==> src/rtl/pcs_sched_pkg.sv <==
// pcs_sched_pkg: shared TX/RX scheduler state type and gearbox sequence constants
package pcs_sched_pkg;
  localparam int TX_SEQ_LAST = 32;
  localparam int TX_SEQ_W = 6;
  typedef enum logic [1:0] {
    WAIT_READY = 2'd0,
    STARTUP    = 2'd1,
    RUN        = 2'd2
  } tx_sched_state_t;
endpackage

==> src/rtl/pcs_tx_seq_counter.sv <==
// pcs_tx_seq_counter: free-running 0..LAST gearbox sequence counter with registered last-value decode and sync clear
module pcs_tx_seq_counter
  import pcs_sched_pkg::*;
#(
  parameter int W    = TX_SEQ_W,
  parameter int LAST = TX_SEQ_LAST
) (
  input  logic         i_clk,
  input  logic         i_reset,
  input  logic         i_clear,
  input  logic         i_en,
  output logic [W-1:0] o_seq,
  output logic         o_last
);
  logic [W-1:0] seq_d;
  // next value: clear wins, hold when disabled, wrap LAST straight to 0
  always_comb begin
    seq_d = i_clear ? '0 : !i_en ? o_seq : (o_seq == W'(LAST)) ? '0 : o_seq + 1'b1;
  end
  // last flag decoded from the next value so it lines up with the registered count
  always_ff @(posedge i_clk) begin
    if (i_reset) begin
      o_seq  <= '0;
      o_last <= 1'b0;
    end else begin
      o_seq  <= seq_d;
      o_last <= (seq_d == W'(LAST));
    end
  end
endmodule

==> src/rtl/pcs_tx_scheduler.sv <==
// pcs_tx_scheduler: 64b/66b TX sequencing (gearbox sequence/pause, encoder init/reset, MAC consume); PCS_TX_SCHED_STATS_EN adds pause/relink counters
module pcs_tx_scheduler
  import pcs_sched_pkg::*;
#(
  parameter int DATA_WIDTH     = 32,
  parameter int STARTUP_CYCLES = 16,
  parameter int SEQ_LAST       = TX_SEQ_LAST
) (
  input  logic                i_clk,
  input  logic                i_reset,
  input  logic                i_gt_ready,
  output logic [TX_SEQ_W-1:0] o_tx_sequence,
  output logic                o_tx_pause,
  output logic                o_init_done,
  output logic                o_encoder_reset,
  output logic                o_mac_ready,
  output logic [1:0]          o_state
`ifdef PCS_TX_SCHED_STATS_EN
  ,
  output logic [31:0]         o_pause_count,
  output logic [15:0]         o_relink_count
`endif
);
  if (DATA_WIDTH != 32 && DATA_WIDTH != 64) begin : g_bad_width
    $error("DATA_WIDTH must be 32 or 64");
  end
  if (STARTUP_CYCLES < 1 || STARTUP_CYCLES > 255) begin : g_bad_startup
    $error("STARTUP_CYCLES must be in 1..255");
  end
  if (SEQ_LAST < 1 || SEQ_LAST >= (1 << TX_SEQ_W)) begin : g_bad_seq
    $error("SEQ_LAST must fit the sequence width");
  end
  tx_sched_state_t state, state_d;
  logic [7:0] cnt, cnt_d;
  logic seq_clear;
  assign o_state = state;
  assign seq_clear = (state == WAIT_READY) || (state_d == WAIT_READY);
  pcs_tx_seq_counter #(.W(TX_SEQ_W), .LAST(SEQ_LAST)) u_seq (
    .i_clk   (i_clk),
    .i_reset (i_reset),
    .i_clear (seq_clear),
    .i_en    (1'b1),
    .o_seq   (o_tx_sequence),
    .o_last  (o_tx_pause)
  );
  // next state and saturating startup count; losing gt_ready beats RUN entry
  always_comb begin
    state_d = !i_gt_ready ? WAIT_READY
            : (state == WAIT_READY) ? STARTUP
            : (state == STARTUP && cnt == 8'(STARTUP_CYCLES) && o_tx_sequence == TX_SEQ_W'(SEQ_LAST)) ? RUN
            : state;
    cnt_d = (state_d == WAIT_READY) ? 8'd0
          : (state == STARTUP && cnt != 8'(STARTUP_CYCLES)) ? cnt + 8'd1
          : cnt;
  end
  // registered outputs; MAC is held off in the cycle whose next sequence is the pause slot
  always_ff @(posedge i_clk) begin
    if (i_reset) begin
      state           <= WAIT_READY;
      cnt             <= 8'd0;
      o_init_done     <= 1'b0;
      o_encoder_reset <= 1'b1;
      o_mac_ready     <= 1'b0;
    end else begin
      state           <= state_d;
      cnt             <= cnt_d;
      o_init_done     <= (state_d == RUN);
      o_encoder_reset <= (state_d == WAIT_READY);
      o_mac_ready     <= (state_d == RUN) && (o_tx_sequence != TX_SEQ_W'(SEQ_LAST - 1));
    end
  end
`ifdef PCS_TX_SCHED_STATS_EN
  // wrapping pause-cycle count and saturating count of link drops out of RUN
  always_ff @(posedge i_clk) begin
    if (i_reset) begin
      o_pause_count  <= '0;
      o_relink_count <= '0;
    end else begin
      o_pause_count  <= o_pause_count + 32'(o_tx_pause);
      if (state == RUN && state_d == WAIT_READY && !(&o_relink_count))
        o_relink_count <= o_relink_count + 16'd1;
    end
  end
`endif
endmodule
==> config.mk <==
export PLATFORM = ihp-sg13g2
export DESIGN_NAME = pcs_tx_scheduler
export DESIGN_NICKNAME = d
export VERILOG_FILES = /design/src/rtl/pcs_sched_pkg.sv /design/src/rtl/pcs_tx_seq_counter.sv /design/src/rtl/pcs_tx_scheduler.sv
export SDC_FILE = /design/constraint.sdc
export NUM_CORES = 1
export LEC_CHECK = 0
export CORE_MARGIN = 22
export CORE_UTILIZATION = 30
export CTS_BUF_LIST = sg13g2_buf_8
export CTS_CLUSTER_SIZE = 8
export DETAILED_ROUTE_END_ITERATION = 6
export DONT_BUFFER_PORTS = 1
export GPL_TIMING_DRIVEN = 0
export HOLD_SLACK_MARGIN = 0.12
export SYNTH_ARGS = -nofsm -noshare
export SYNTH_HDL_FRONTEND = slang
export SYNTH_SLANG_ARGS = --single-unit
export TNS_END_PERCENT = 1
==> constraint.sdc <==
create_clock -name i_clk -period 1 [get_ports i_clk]
set_input_delay 0.15 -clock i_clk [delete_from_list [all_inputs] [get_ports i_clk]]
set_output_delay 0.15 -clock i_clk [all_outputs]
set_load 0.02 [all_outputs]
==> PnR_summary.wiki, run 1 <==
{| class="wikitable"
! Metric !! Value
|-
| Wire length the detailed router placed on Metal2 || 1.362 mm
|-
| Instance count of the mapped netlist || 89
|-
| Area after DPL || 0.001829 mm2
|-
| Metal3 Wirelength || 1.052 mm
|-
| Library cells used by synthesis || 25
|-
| Most used cells in the layout excluding fill and tap cells || sg13g2_tiehi (20), sg13g2_dfrbpq_1 (15), sg13g2_nor2_1 (14), sg13g2_xnor2_1 (6), sg13g2_nand2_1 (6)
|-
| Cell area power density || 848.6 mW/mm2
|-
| Max-fanout violation count || 0
|-
| Worst slew margin relative to its limit || 0.9197
|-
| Overall Global Routing Usage || 0.02701
|-
| Tcrit/Tclk final || 0.9466
|-
| Max Transition Viols Final || 0
|-
| Root Buffer || sg13g2_buf_8
|-
| Crit Path Class || reg2reg
|-
| Clock latency on the worst-skew pair || 140 ps
|-
| Most common library cell in the layout ignoring fill and taps || sg13g2_tiehi
|-
| Synthesis-to-layout area growth || 18.32%
|-
| Destination of the worst hold path || o_state[0]
|-
| Chain of cells forming the critical path || or4_1 > nor4_2 > a22oi_1 > and2_1
|-
| # Max-Cap Violations || 0
|-
| Quantity of hold-fixing buffers added after cts || 0
|-
| Warnings from Yosys || 1
|-
| Total count of hold-check failures in the final report || 0
|-
| # DRC || 0
|-
| Status || finished, final reports clean
|-
| Largest stage delay on the critical path || 260 ps
|-
| Number of stages on the worst hold path || 2
|-
| Setup Viol. Count Final || 0
|-
| Startpoint of the worst hold path || i_reset
|-
| TAP cells || 0
|-
| Maximum number of buffers from clock root to sink || 2
|-
| Via total after detailed routing || 628
|-
| Smallest setup slack after layout || 53.37 ps
|-
| DR pass1 iterations || 4
|-
| FF-to-FF Start || u_seq.o_seq[0]
|-
| Proportion of layout cells with a drive suffix above 1 || 0.1525
|-
| Family with the most delay on the worst path || simple AND/OR/NAND/NOR gates
|-
| Register clock-pin slew on the reported worst setup and hold paths || 20 ps
|-
| Setup slack on the worst flop-to-flop path || 50 ps
|-
| Antenna diode count || 0
|-
| Achievable Freq || 1056 MHz
|-
| Area of the die || 0.01414 mm2
|-
| Maximum net fanout on the critical path || 7
|-
| Clock tree from TritonCTS || done
|-
| Weighted congestion at the end of routability-driven global placement || 0.4720
|-
| Syn Std Cell Area || 0.001684 mm2
|-
| Seq cells post-synth || 20
|-
| Count of antenna-violating nets left after detailed routing || 0
|-
| Multi-input gate area in the final layout || 667.7 um2
|-
| Register area || 988.8 um2
|-
| WP data arrival || 970 ps
|-
| Slew of the pin with the lowest slew margin || 201.4 ps
|-
| Via count of the first global-routing pass || 630
|-
| Maximum clock skew at final layout || 2.932 ps
|-
| Count of placed standard cells including taps || 109
|-
| Tmin final || 946.6 ps
|-
| WP buf/inv || 0
|-
| Core Footprint || 0.005343 mm2
|-
| Detail Placement HPWL || 1.811 mm
|-
| Number of buffers inserted during clock tree synthesis || 5
|-
| Required time at the worst-slack endpoint || 1020 ps
|-
| Die boundary width || 118.9 um
|-
| Non-filler instance count after layout || 118
|-
| I/O Buffers || 0
|-
| Largest net degree at the start of global routing || 9
|-
| Setup slack after placement || -38.72 ps
|-
| Placement row count || 19
|-
| H-tree depth || 2
|-
| Total non-filler cell area in the finished layout || 0.001992 mm2
|-
| Worst path slowest cell || sg13g2_or4_1
|-
| Worst IR drop on VDD || 4265 uV
|-
| Critical path endpoint category || flip-flop
|-
| Avg Vias per Cell || 5.322
|-
| Top-level I/O count || 15
|-
| Reg2Reg Capture Point || o_state[0]
|-
| Detail-routed net length per standard cell || 20.77 um
|-
| Kind of start point of the critical path || flip-flop
|-
| Sequential fraction of the synthesis area || 0.5819
|-
| First-pass GRT wire length || 3.960 mm
|-
| Antenna violations before repair || 0
|-
| Overflow left after global routing || 0
|-
| Classification of the worst-slack hold path || in2reg
|-
| Worst-case reg-to-reg path depth || 4
|-
| Unrepaired setup endpoints after global routing || true
|-
| Fillers || 339
|-
| Net count of the finished layout || 123
|-
| Leakage power total || 216.6 nW
|-
| Effective utilization at floorplan || 0.3151
|-
| WL Metal4 || 36 um
|-
| Synthesized area per cell || 18.92 um2
|-
| Die span in y || 118.9 um
|-
| Clock Sinks || 20
|-
| Routed WL || 2.451 mm
|-
| Iteration-0 DRC count of the detailed router || 20
|}
logic make-up (layout without fill, tap and decap cells):
group | Yosys count | after routing | share of synthesized area
xor gates and xnor gates | 11 | 11 | 0.09483
buffers and inverters | 6 | 16 | 0.02047
AOI/OAI and AO/OA | 6 | 6 | 0.03554
and+or+nand+nor | 45 | 45 | 0.2629
DFF | 20 | 20 | 0.5819
other | 1 | 20 | 0.004310
metal layers:
layer	vias up	share of wire	track usage
Metal4	0	0.015	0
Metal5	-	0	0
Metal1	356	-	-
Metal3	8	0.43	0.03796
Metal2	264	0.56	0.07492
power breakdown:
part	switching (W)	internal, W
sequential	0.00000888	0.00109
combinational	0.0000217	0.0000109
clock	0.000191	0.000367
per-stage QoR:
| step | util | hold WS, ps | TNS [ps] | total power, W |
|---|---|---|---|---|
| 2_1_floorplan | - | 273.4 | 0 | 0.001127 |
| 6_report | 0.3728 | 142.9 | 0 | 0.001691 |
| 4_1_cts | 0.3694 | 140.5 | -8.868 | 0.001703 |
| 3_3_place_gp | 0.3409 | 285.7 | -39.77 | 0.001133 |
| 5_1_grt | 0.3728 | 141.1 | -79.21 | 0.001740 |
| 3_5_place_dp | 0.3423 | 288.6 | -73.63 | 0.001134 |
registers in the layout, indices dropped and copies added, names as in the netlist:
signal           count
o_init_done          1
o_mac_ready          1
o_encoder_reset      1
u_seq.o_last         1
u_seq.o_seq          6
cnt                  8
o_state              2
worst register-to-register path, stage by stage (launching register included):
cell and delay (ps):
sg13g2_dfrbpq_2 240, sg13g2_or4_1 260, sg13g2_nor4_2 130, sg13g2_a22oi_1 110
sg13g2_and2_1 100
layout make-up:
type / count / share of cell area
inverter: 5 / 0.01366
tie: 20 / 0.07286
timing repair buffer: 5 / 0.01913
sequential: 20 / 0.4964
clock buffer: 5 / 0.05920
buffer: 1 / 0.003643
multi-input combinational: 62 / 0.3352
how the worst max path moves through the flow:
stage	endpoint	depth (start not counted)	start
CTS	u_seq.o_seq[5]	3	o_state[1]
floorplan	o_state[0]	4	u_seq.o_seq[0]
detailed placement	cnt[7]	4	o_state[0]
global placement	o_state[0]	4	u_seq.o_seq[0]
global route	o_state[0]	4	u_seq.o_seq[0]
finish	o_state[0]	4	u_seq.o_seq[0]
Yosys cell counts, drive strengths merged:
| cell | n | area, um2 |
|---|---|---|
| a21o | 1 | 12.70 |
| a21oi | 2 | 18.14 |
| a22oi | 1 | 10.85 |
| and2 | 2 | 18.14 |
| and4 | 1 | 14.52 |
| buf | 1 | 7.258 |
| dfrbpq | 20 | 979.8 |
| inv | 5 | 27.22 |
| nand2 | 6 | 43.55 |
| nand2b | 2 | 18.14 |
| nand3 | 4 | 36.29 |
| nand4 | 2 | 21.77 |
| nor2 | 14 | 101.6 |
| nor2b | 2 | 21.77 |
| nor3 | 6 | 68.95 |
| nor4 | 3 | 54.43 |
| o21ai | 2 | 18.14 |
| or3 | 1 | 14.52 |
| or4 | 2 | 29.03 |
| tiehi | 1 | 7.258 |
| xnor2 | 6 | 87.09 |
| xor2 | 5 | 72.58 |
timing repair:
| item | in CTS | in global routing |
|---|---|---|
| pin swaps | 0 | 3 |
| setup buffers | 3 | 1 |
| resized for setup | 3 | 3 |
| hold endpoints to repair | 0 | 0 |
| endpoints found under the setup margin | 7 | 8 |
Power figures use the tool's default switching activity.
==> run 2: changes to the inputs <==
--- a/config.mk
+++ b/config.mk
@@ -5,7 +5,7 @@
 export SDC_FILE = /design/constraint.sdc
 export NUM_CORES = 1
 export LEC_CHECK = 0
-export CORE_MARGIN = 22
+export CORE_MARGIN = 20
 export CORE_UTILIZATION = 30
 export CTS_BUF_LIST = sg13g2_buf_8
 export CTS_CLUSTER_SIZE = 8
@@ -13,6 +13,7 @@
 export DONT_BUFFER_PORTS = 1
 export GPL_TIMING_DRIVEN = 0
 export HOLD_SLACK_MARGIN = 0.12
+export MAX_ROUTING_LAYER = Metal4
 export SYNTH_ARGS = -nofsm -noshare
 export SYNTH_HDL_FRONTEND = slang
 export SYNTH_SLANG_ARGS = --single-unit
==> run 2 against run 1 <==
Effect of this change:
- clock skew down 1.3 ps
- worst setup slack worse by 6.7 ps
- cell count up 1.7%
- total power about the same
- critical path depth unchanged
- sequential power about the same
- clock-buffer cell count unchanged
- critical path type unchanged
- critical endpoint unchanged
==> PnR_summary.wiki, run 2 (same netlist as run 1, synthesis figures left out) <==
{| class="wikitable"
! Metric !! Value
|-
| Status || finished, final reports clean (unchanged)
|-
| Overflow left after global routing || 0 (unchanged)
|-
| Register clock-pin slew on the reported worst setup and hold paths || 20 ps (about the same)
|-
| WP data arrival || 980 ps (was 970 ps)
|-
| Fillers || 328 (was 339)
|-
| I/O Buffers || 0 (unchanged)
|-
| Setup Viol. Count Final || 0 (unchanged)
|-
| Clock tree from TritonCTS || done (unchanged)
|-
| Detail-routed net length per standard cell || 19.07 um (was 20.77 um)
|-
| TAP cells || 0 (unchanged)
|-
| # Max-Cap Violations || 0 (unchanged)
|-
| Startpoint of the worst hold path || i_reset (unchanged)
|-
| Slew of the pin with the lowest slew margin || 202.6 ps (was 201.4 ps)
|-
| Total count of hold-check failures in the final report || 0 (unchanged)
|-
| Iteration-0 DRC count of the detailed router || 35 (was 20)
|-
| Synthesis-to-layout area growth || 19.83% (was 18.32%)
|-
| Number of buffers inserted during clock tree synthesis || 5 (unchanged)
|-
| Routed WL || 2.288 mm (was 2.451 mm)
|-
| Unrepaired setup endpoints after global routing || true (unchanged)
|-
| Leakage power total || 216.8 nW (was 216.6 nW)
|-
| Family with the most delay on the worst path || simple AND/OR/NAND/NOR gates (unchanged)
|-
| FF-to-FF Start || u_seq.o_seq[1] (was u_seq.o_seq[0])
|-
| Via count of the first global-routing pass || 612 (was 630)
|-
| Detail Placement HPWL || 1.731 mm (was 1.811 mm)
|-
| Classification of the worst-slack hold path || in2reg (unchanged)
|-
| Destination of the worst hold path || o_state[0] (unchanged)
|-
| Largest stage delay on the critical path || 260 ps (about the same)
|-
| Tmin final || 953.4 ps (was 946.6 ps)
|-
| Largest net degree at the start of global routing || 9 (unchanged)
|-
| Number of stages on the worst hold path || 2 (unchanged)
|-
| First-pass GRT wire length || 3.722 mm (was 3.960 mm)
|-
| Worst IR drop on VDD || 4799 uV (was 4265 uV)
|-
| Internal Dissipation || 0.001471 W (was 0.001468 W)
|-
| Switching part of the total || 0.1293 (was 0.1312)
|-
| Weighted congestion at the end of routability-driven global placement || 0.5908 (was 0.4720)
|-
| H-tree depth || 2 (unchanged)
|-
| Overall Global Routing Usage || 0.03760 (was 0.02701)
|-
| Fin util || 0.3776 (was 0.3728)
|-
| Chain of cells forming the critical path || or4_1 > nor4_2 > a22oi_1 > and2_1 (unchanged)
|-
| Most common library cell in the layout ignoring fill and taps || sg13g2_tiehi (unchanged)
|-
| Reg2Reg Capture Point || o_state[0] (unchanged)
|-
| Total design power || 0.001690 W (was 0.001691 W)
|-
| Logic gate share of total power || 0.021 (was 0.019)
|-
| Total net switching power || 0.0002184 W (was 0.0002219 W)
|-
| Worst path slowest cell || sg13g2_or4_1 (unchanged)
|-
| Required time at the worst-slack endpoint || 1020 ps (about the same)
|-
| WP buf/inv || 0 (unchanged)
|-
| Total non-filler cell area in the finished layout || 0.002018 mm2 (was 0.001992 mm2)
|-
| Share of power burned in the clock network || 0.329 (was 0.331)
|-
| Root Buffer || sg13g2_buf_8 (unchanged)
|-
| Max-fanout violation count || 0 (unchanged)
|-
| Area after DPL || 0.001829 mm2 (unchanged)
|-
| Die span in y || 114.9 um (was 118.9 um)
|-
| Achievable Freq || 1049 MHz (was 1056 MHz)
|-
| Total negative slack for setup checks || 0 ps (unchanged)
|-
| Kind of start point of the critical path || flip-flop (unchanged)
|-
| Clock latency on the worst-skew pair || 140 ps (about the same)
|-
| Clock Sinks || 20 (unchanged)
|-
| Max Transition Viols Final || 0 (unchanged)
|-
| Register share of total power || 0.650 (about the same)
|-
| Proportion of layout cells with a drive suffix above 1 || 0.1500 (was 0.1525)
|-
| Setup slack on the worst flop-to-flop path || 50 ps (about the same)
|-
| Fin Hold WS || 145.9 ps (was 142.9 ps)
|-
| Maximum number of buffers from clock root to sink || 2 (unchanged)
|-
| Cell area power density || 837.4 mW/mm2 (was 848.6 mW/mm2)
|-
| Crit Path Class || reg2reg (unchanged)
|-
| # DRC || 0 (unchanged)
|-
| Die boundary width || 114.9 um (was 118.9 um)
|-
| Quantity of hold-fixing buffers added after cts || 0 (unchanged)
|-
| Count of antenna-violating nets left after detailed routing || 0 (unchanged)
|-
| Largest Register || cnt (unchanged)
|-
| Effective utilization at floorplan || 0.3151 (unchanged)
|-
| Flip-flop count of the largest register after layout || 8 (unchanged)
|-
| Net count of the finished layout || 125 (was 123)
|-
| Register area || 988.8 um2 (unchanged)
|-
| Most used cells in the layout excluding fill and tap cells || sg13g2_tiehi (20), sg13g2_dfrbpq_1 (15), sg13g2_nor2_1 (14) (was sg13g2_tiehi (20), sg13g2_dfrbpq_1 (15), sg13g2_nor2_1 (14), sg13g2_xnor2_1 (6), sg13g2_nand2_1 (6))
|-
| Tcrit/Tclk final || 0.9534 (was 0.9466)
|-
| Top-level I/O count || 15 (unchanged)
|-
| Via total after detailed routing || 639 (was 628)
|-
| Maximum clock skew at final layout || 1.602 ps (was 2.932 ps)
|-
| Antenna violations before repair || 0 (unchanged)
|-
| Placement row count || 19 (unchanged)
|-
| Multi-input gate area in the final layout || 662.3 um2 (was 667.7 um2)
|-
| Maximum net fanout on the critical path || 6 (was 7)
|-
| Area of the die || 0.01321 mm2 (was 0.01414 mm2)
|-
| Antenna diode count || 0 (unchanged)
|-
| Avg Vias per Cell || 5.325 (was 5.322)
|-
| Worst slew margin relative to its limit || 0.9192 (was 0.9197)
|-
| Worst-case reg-to-reg path depth || 4 (unchanged)
|-
| Critical path endpoint category || flip-flop (unchanged)
|-
| DR pass1 iterations || 3 (was 4)
|-
| Core Footprint || 0.005343 mm2 (unchanged)
|}
==> run 2: through the flow <==
step / instances / setup slack [ps]
2_1_floorplan: 108 / 80.54
3_3_place_gp: 108 / -15.26
3_5_place_dp: 109 / -16.86
4_1_cts: 118 / 6.260
5_1_grt: 120 / -14.22
6_report: 120 / 46.64
==> run 2: power groups by stage <==
stage / clock [W] / combinational (W) / sequential, W
after floorplan: 0 / 0.0000236 / 0.00110
after global placement: 0 / 0.0000269 / 0.00111
after detailed placement: 0 / 0.0000277 / 0.00111
after CTS: 0.000569 / 0.0000310 / 0.00110
after global routing: 0.000603 / 0.0000394 / 0.00110
final: 0.000555 / 0.0000352 / 0.00110
==> run 2: metal layers <==
| layer | GRT usage | vias to the layer above | wire, um | share of wire |
|---|---|---|---|---|
| Metal4 | 0 | 0 | 14 | 0.0061 |
| Metal5 | - | - | 0 | 0 |
| Metal2 | 0.06900 | 277 | 1197 | 0.52 |
| Metal1 | - | 360 | - | - |
| Metal3 | 0.04228 | 2 | 1076 | 0.47 |
==> run 2: layout make-up <==
class                   instances  area share
inverters                       5     0.01349
repair buffers                  7     0.03417
tie cells                      20     0.07194
clock buffers                   5     0.05845
multi-input cells              62      0.3282
plain buffers                   1    0.003597
flip-flops and latches         20      0.4901
==> run 2: repair_timing <==
item,in CTS,in global routing
setup buffers,4,2
pin swaps,0,3
endpoints found under the hold margin,0,0
setup endpoints to repair,4,11
gates resized for setup,2,3
==> run 2: worst max-delay path by stage <==
stage | startpoint | to | cells after the start
2_1_floorplan | u_seq.o_seq[0] | o_state[0] | 4
3_3_place_gp | u_seq.o_seq[0] | o_state[0] | 4
3_5_place_dp | o_state[0] | cnt[7] | 4
4_1_cts | o_state[1] | u_seq.o_seq[5] | 3
5_1_grt | u_seq.o_seq[1] | o_state[1] | 4
6_report | u_seq.o_seq[1] | o_state[0] | 4
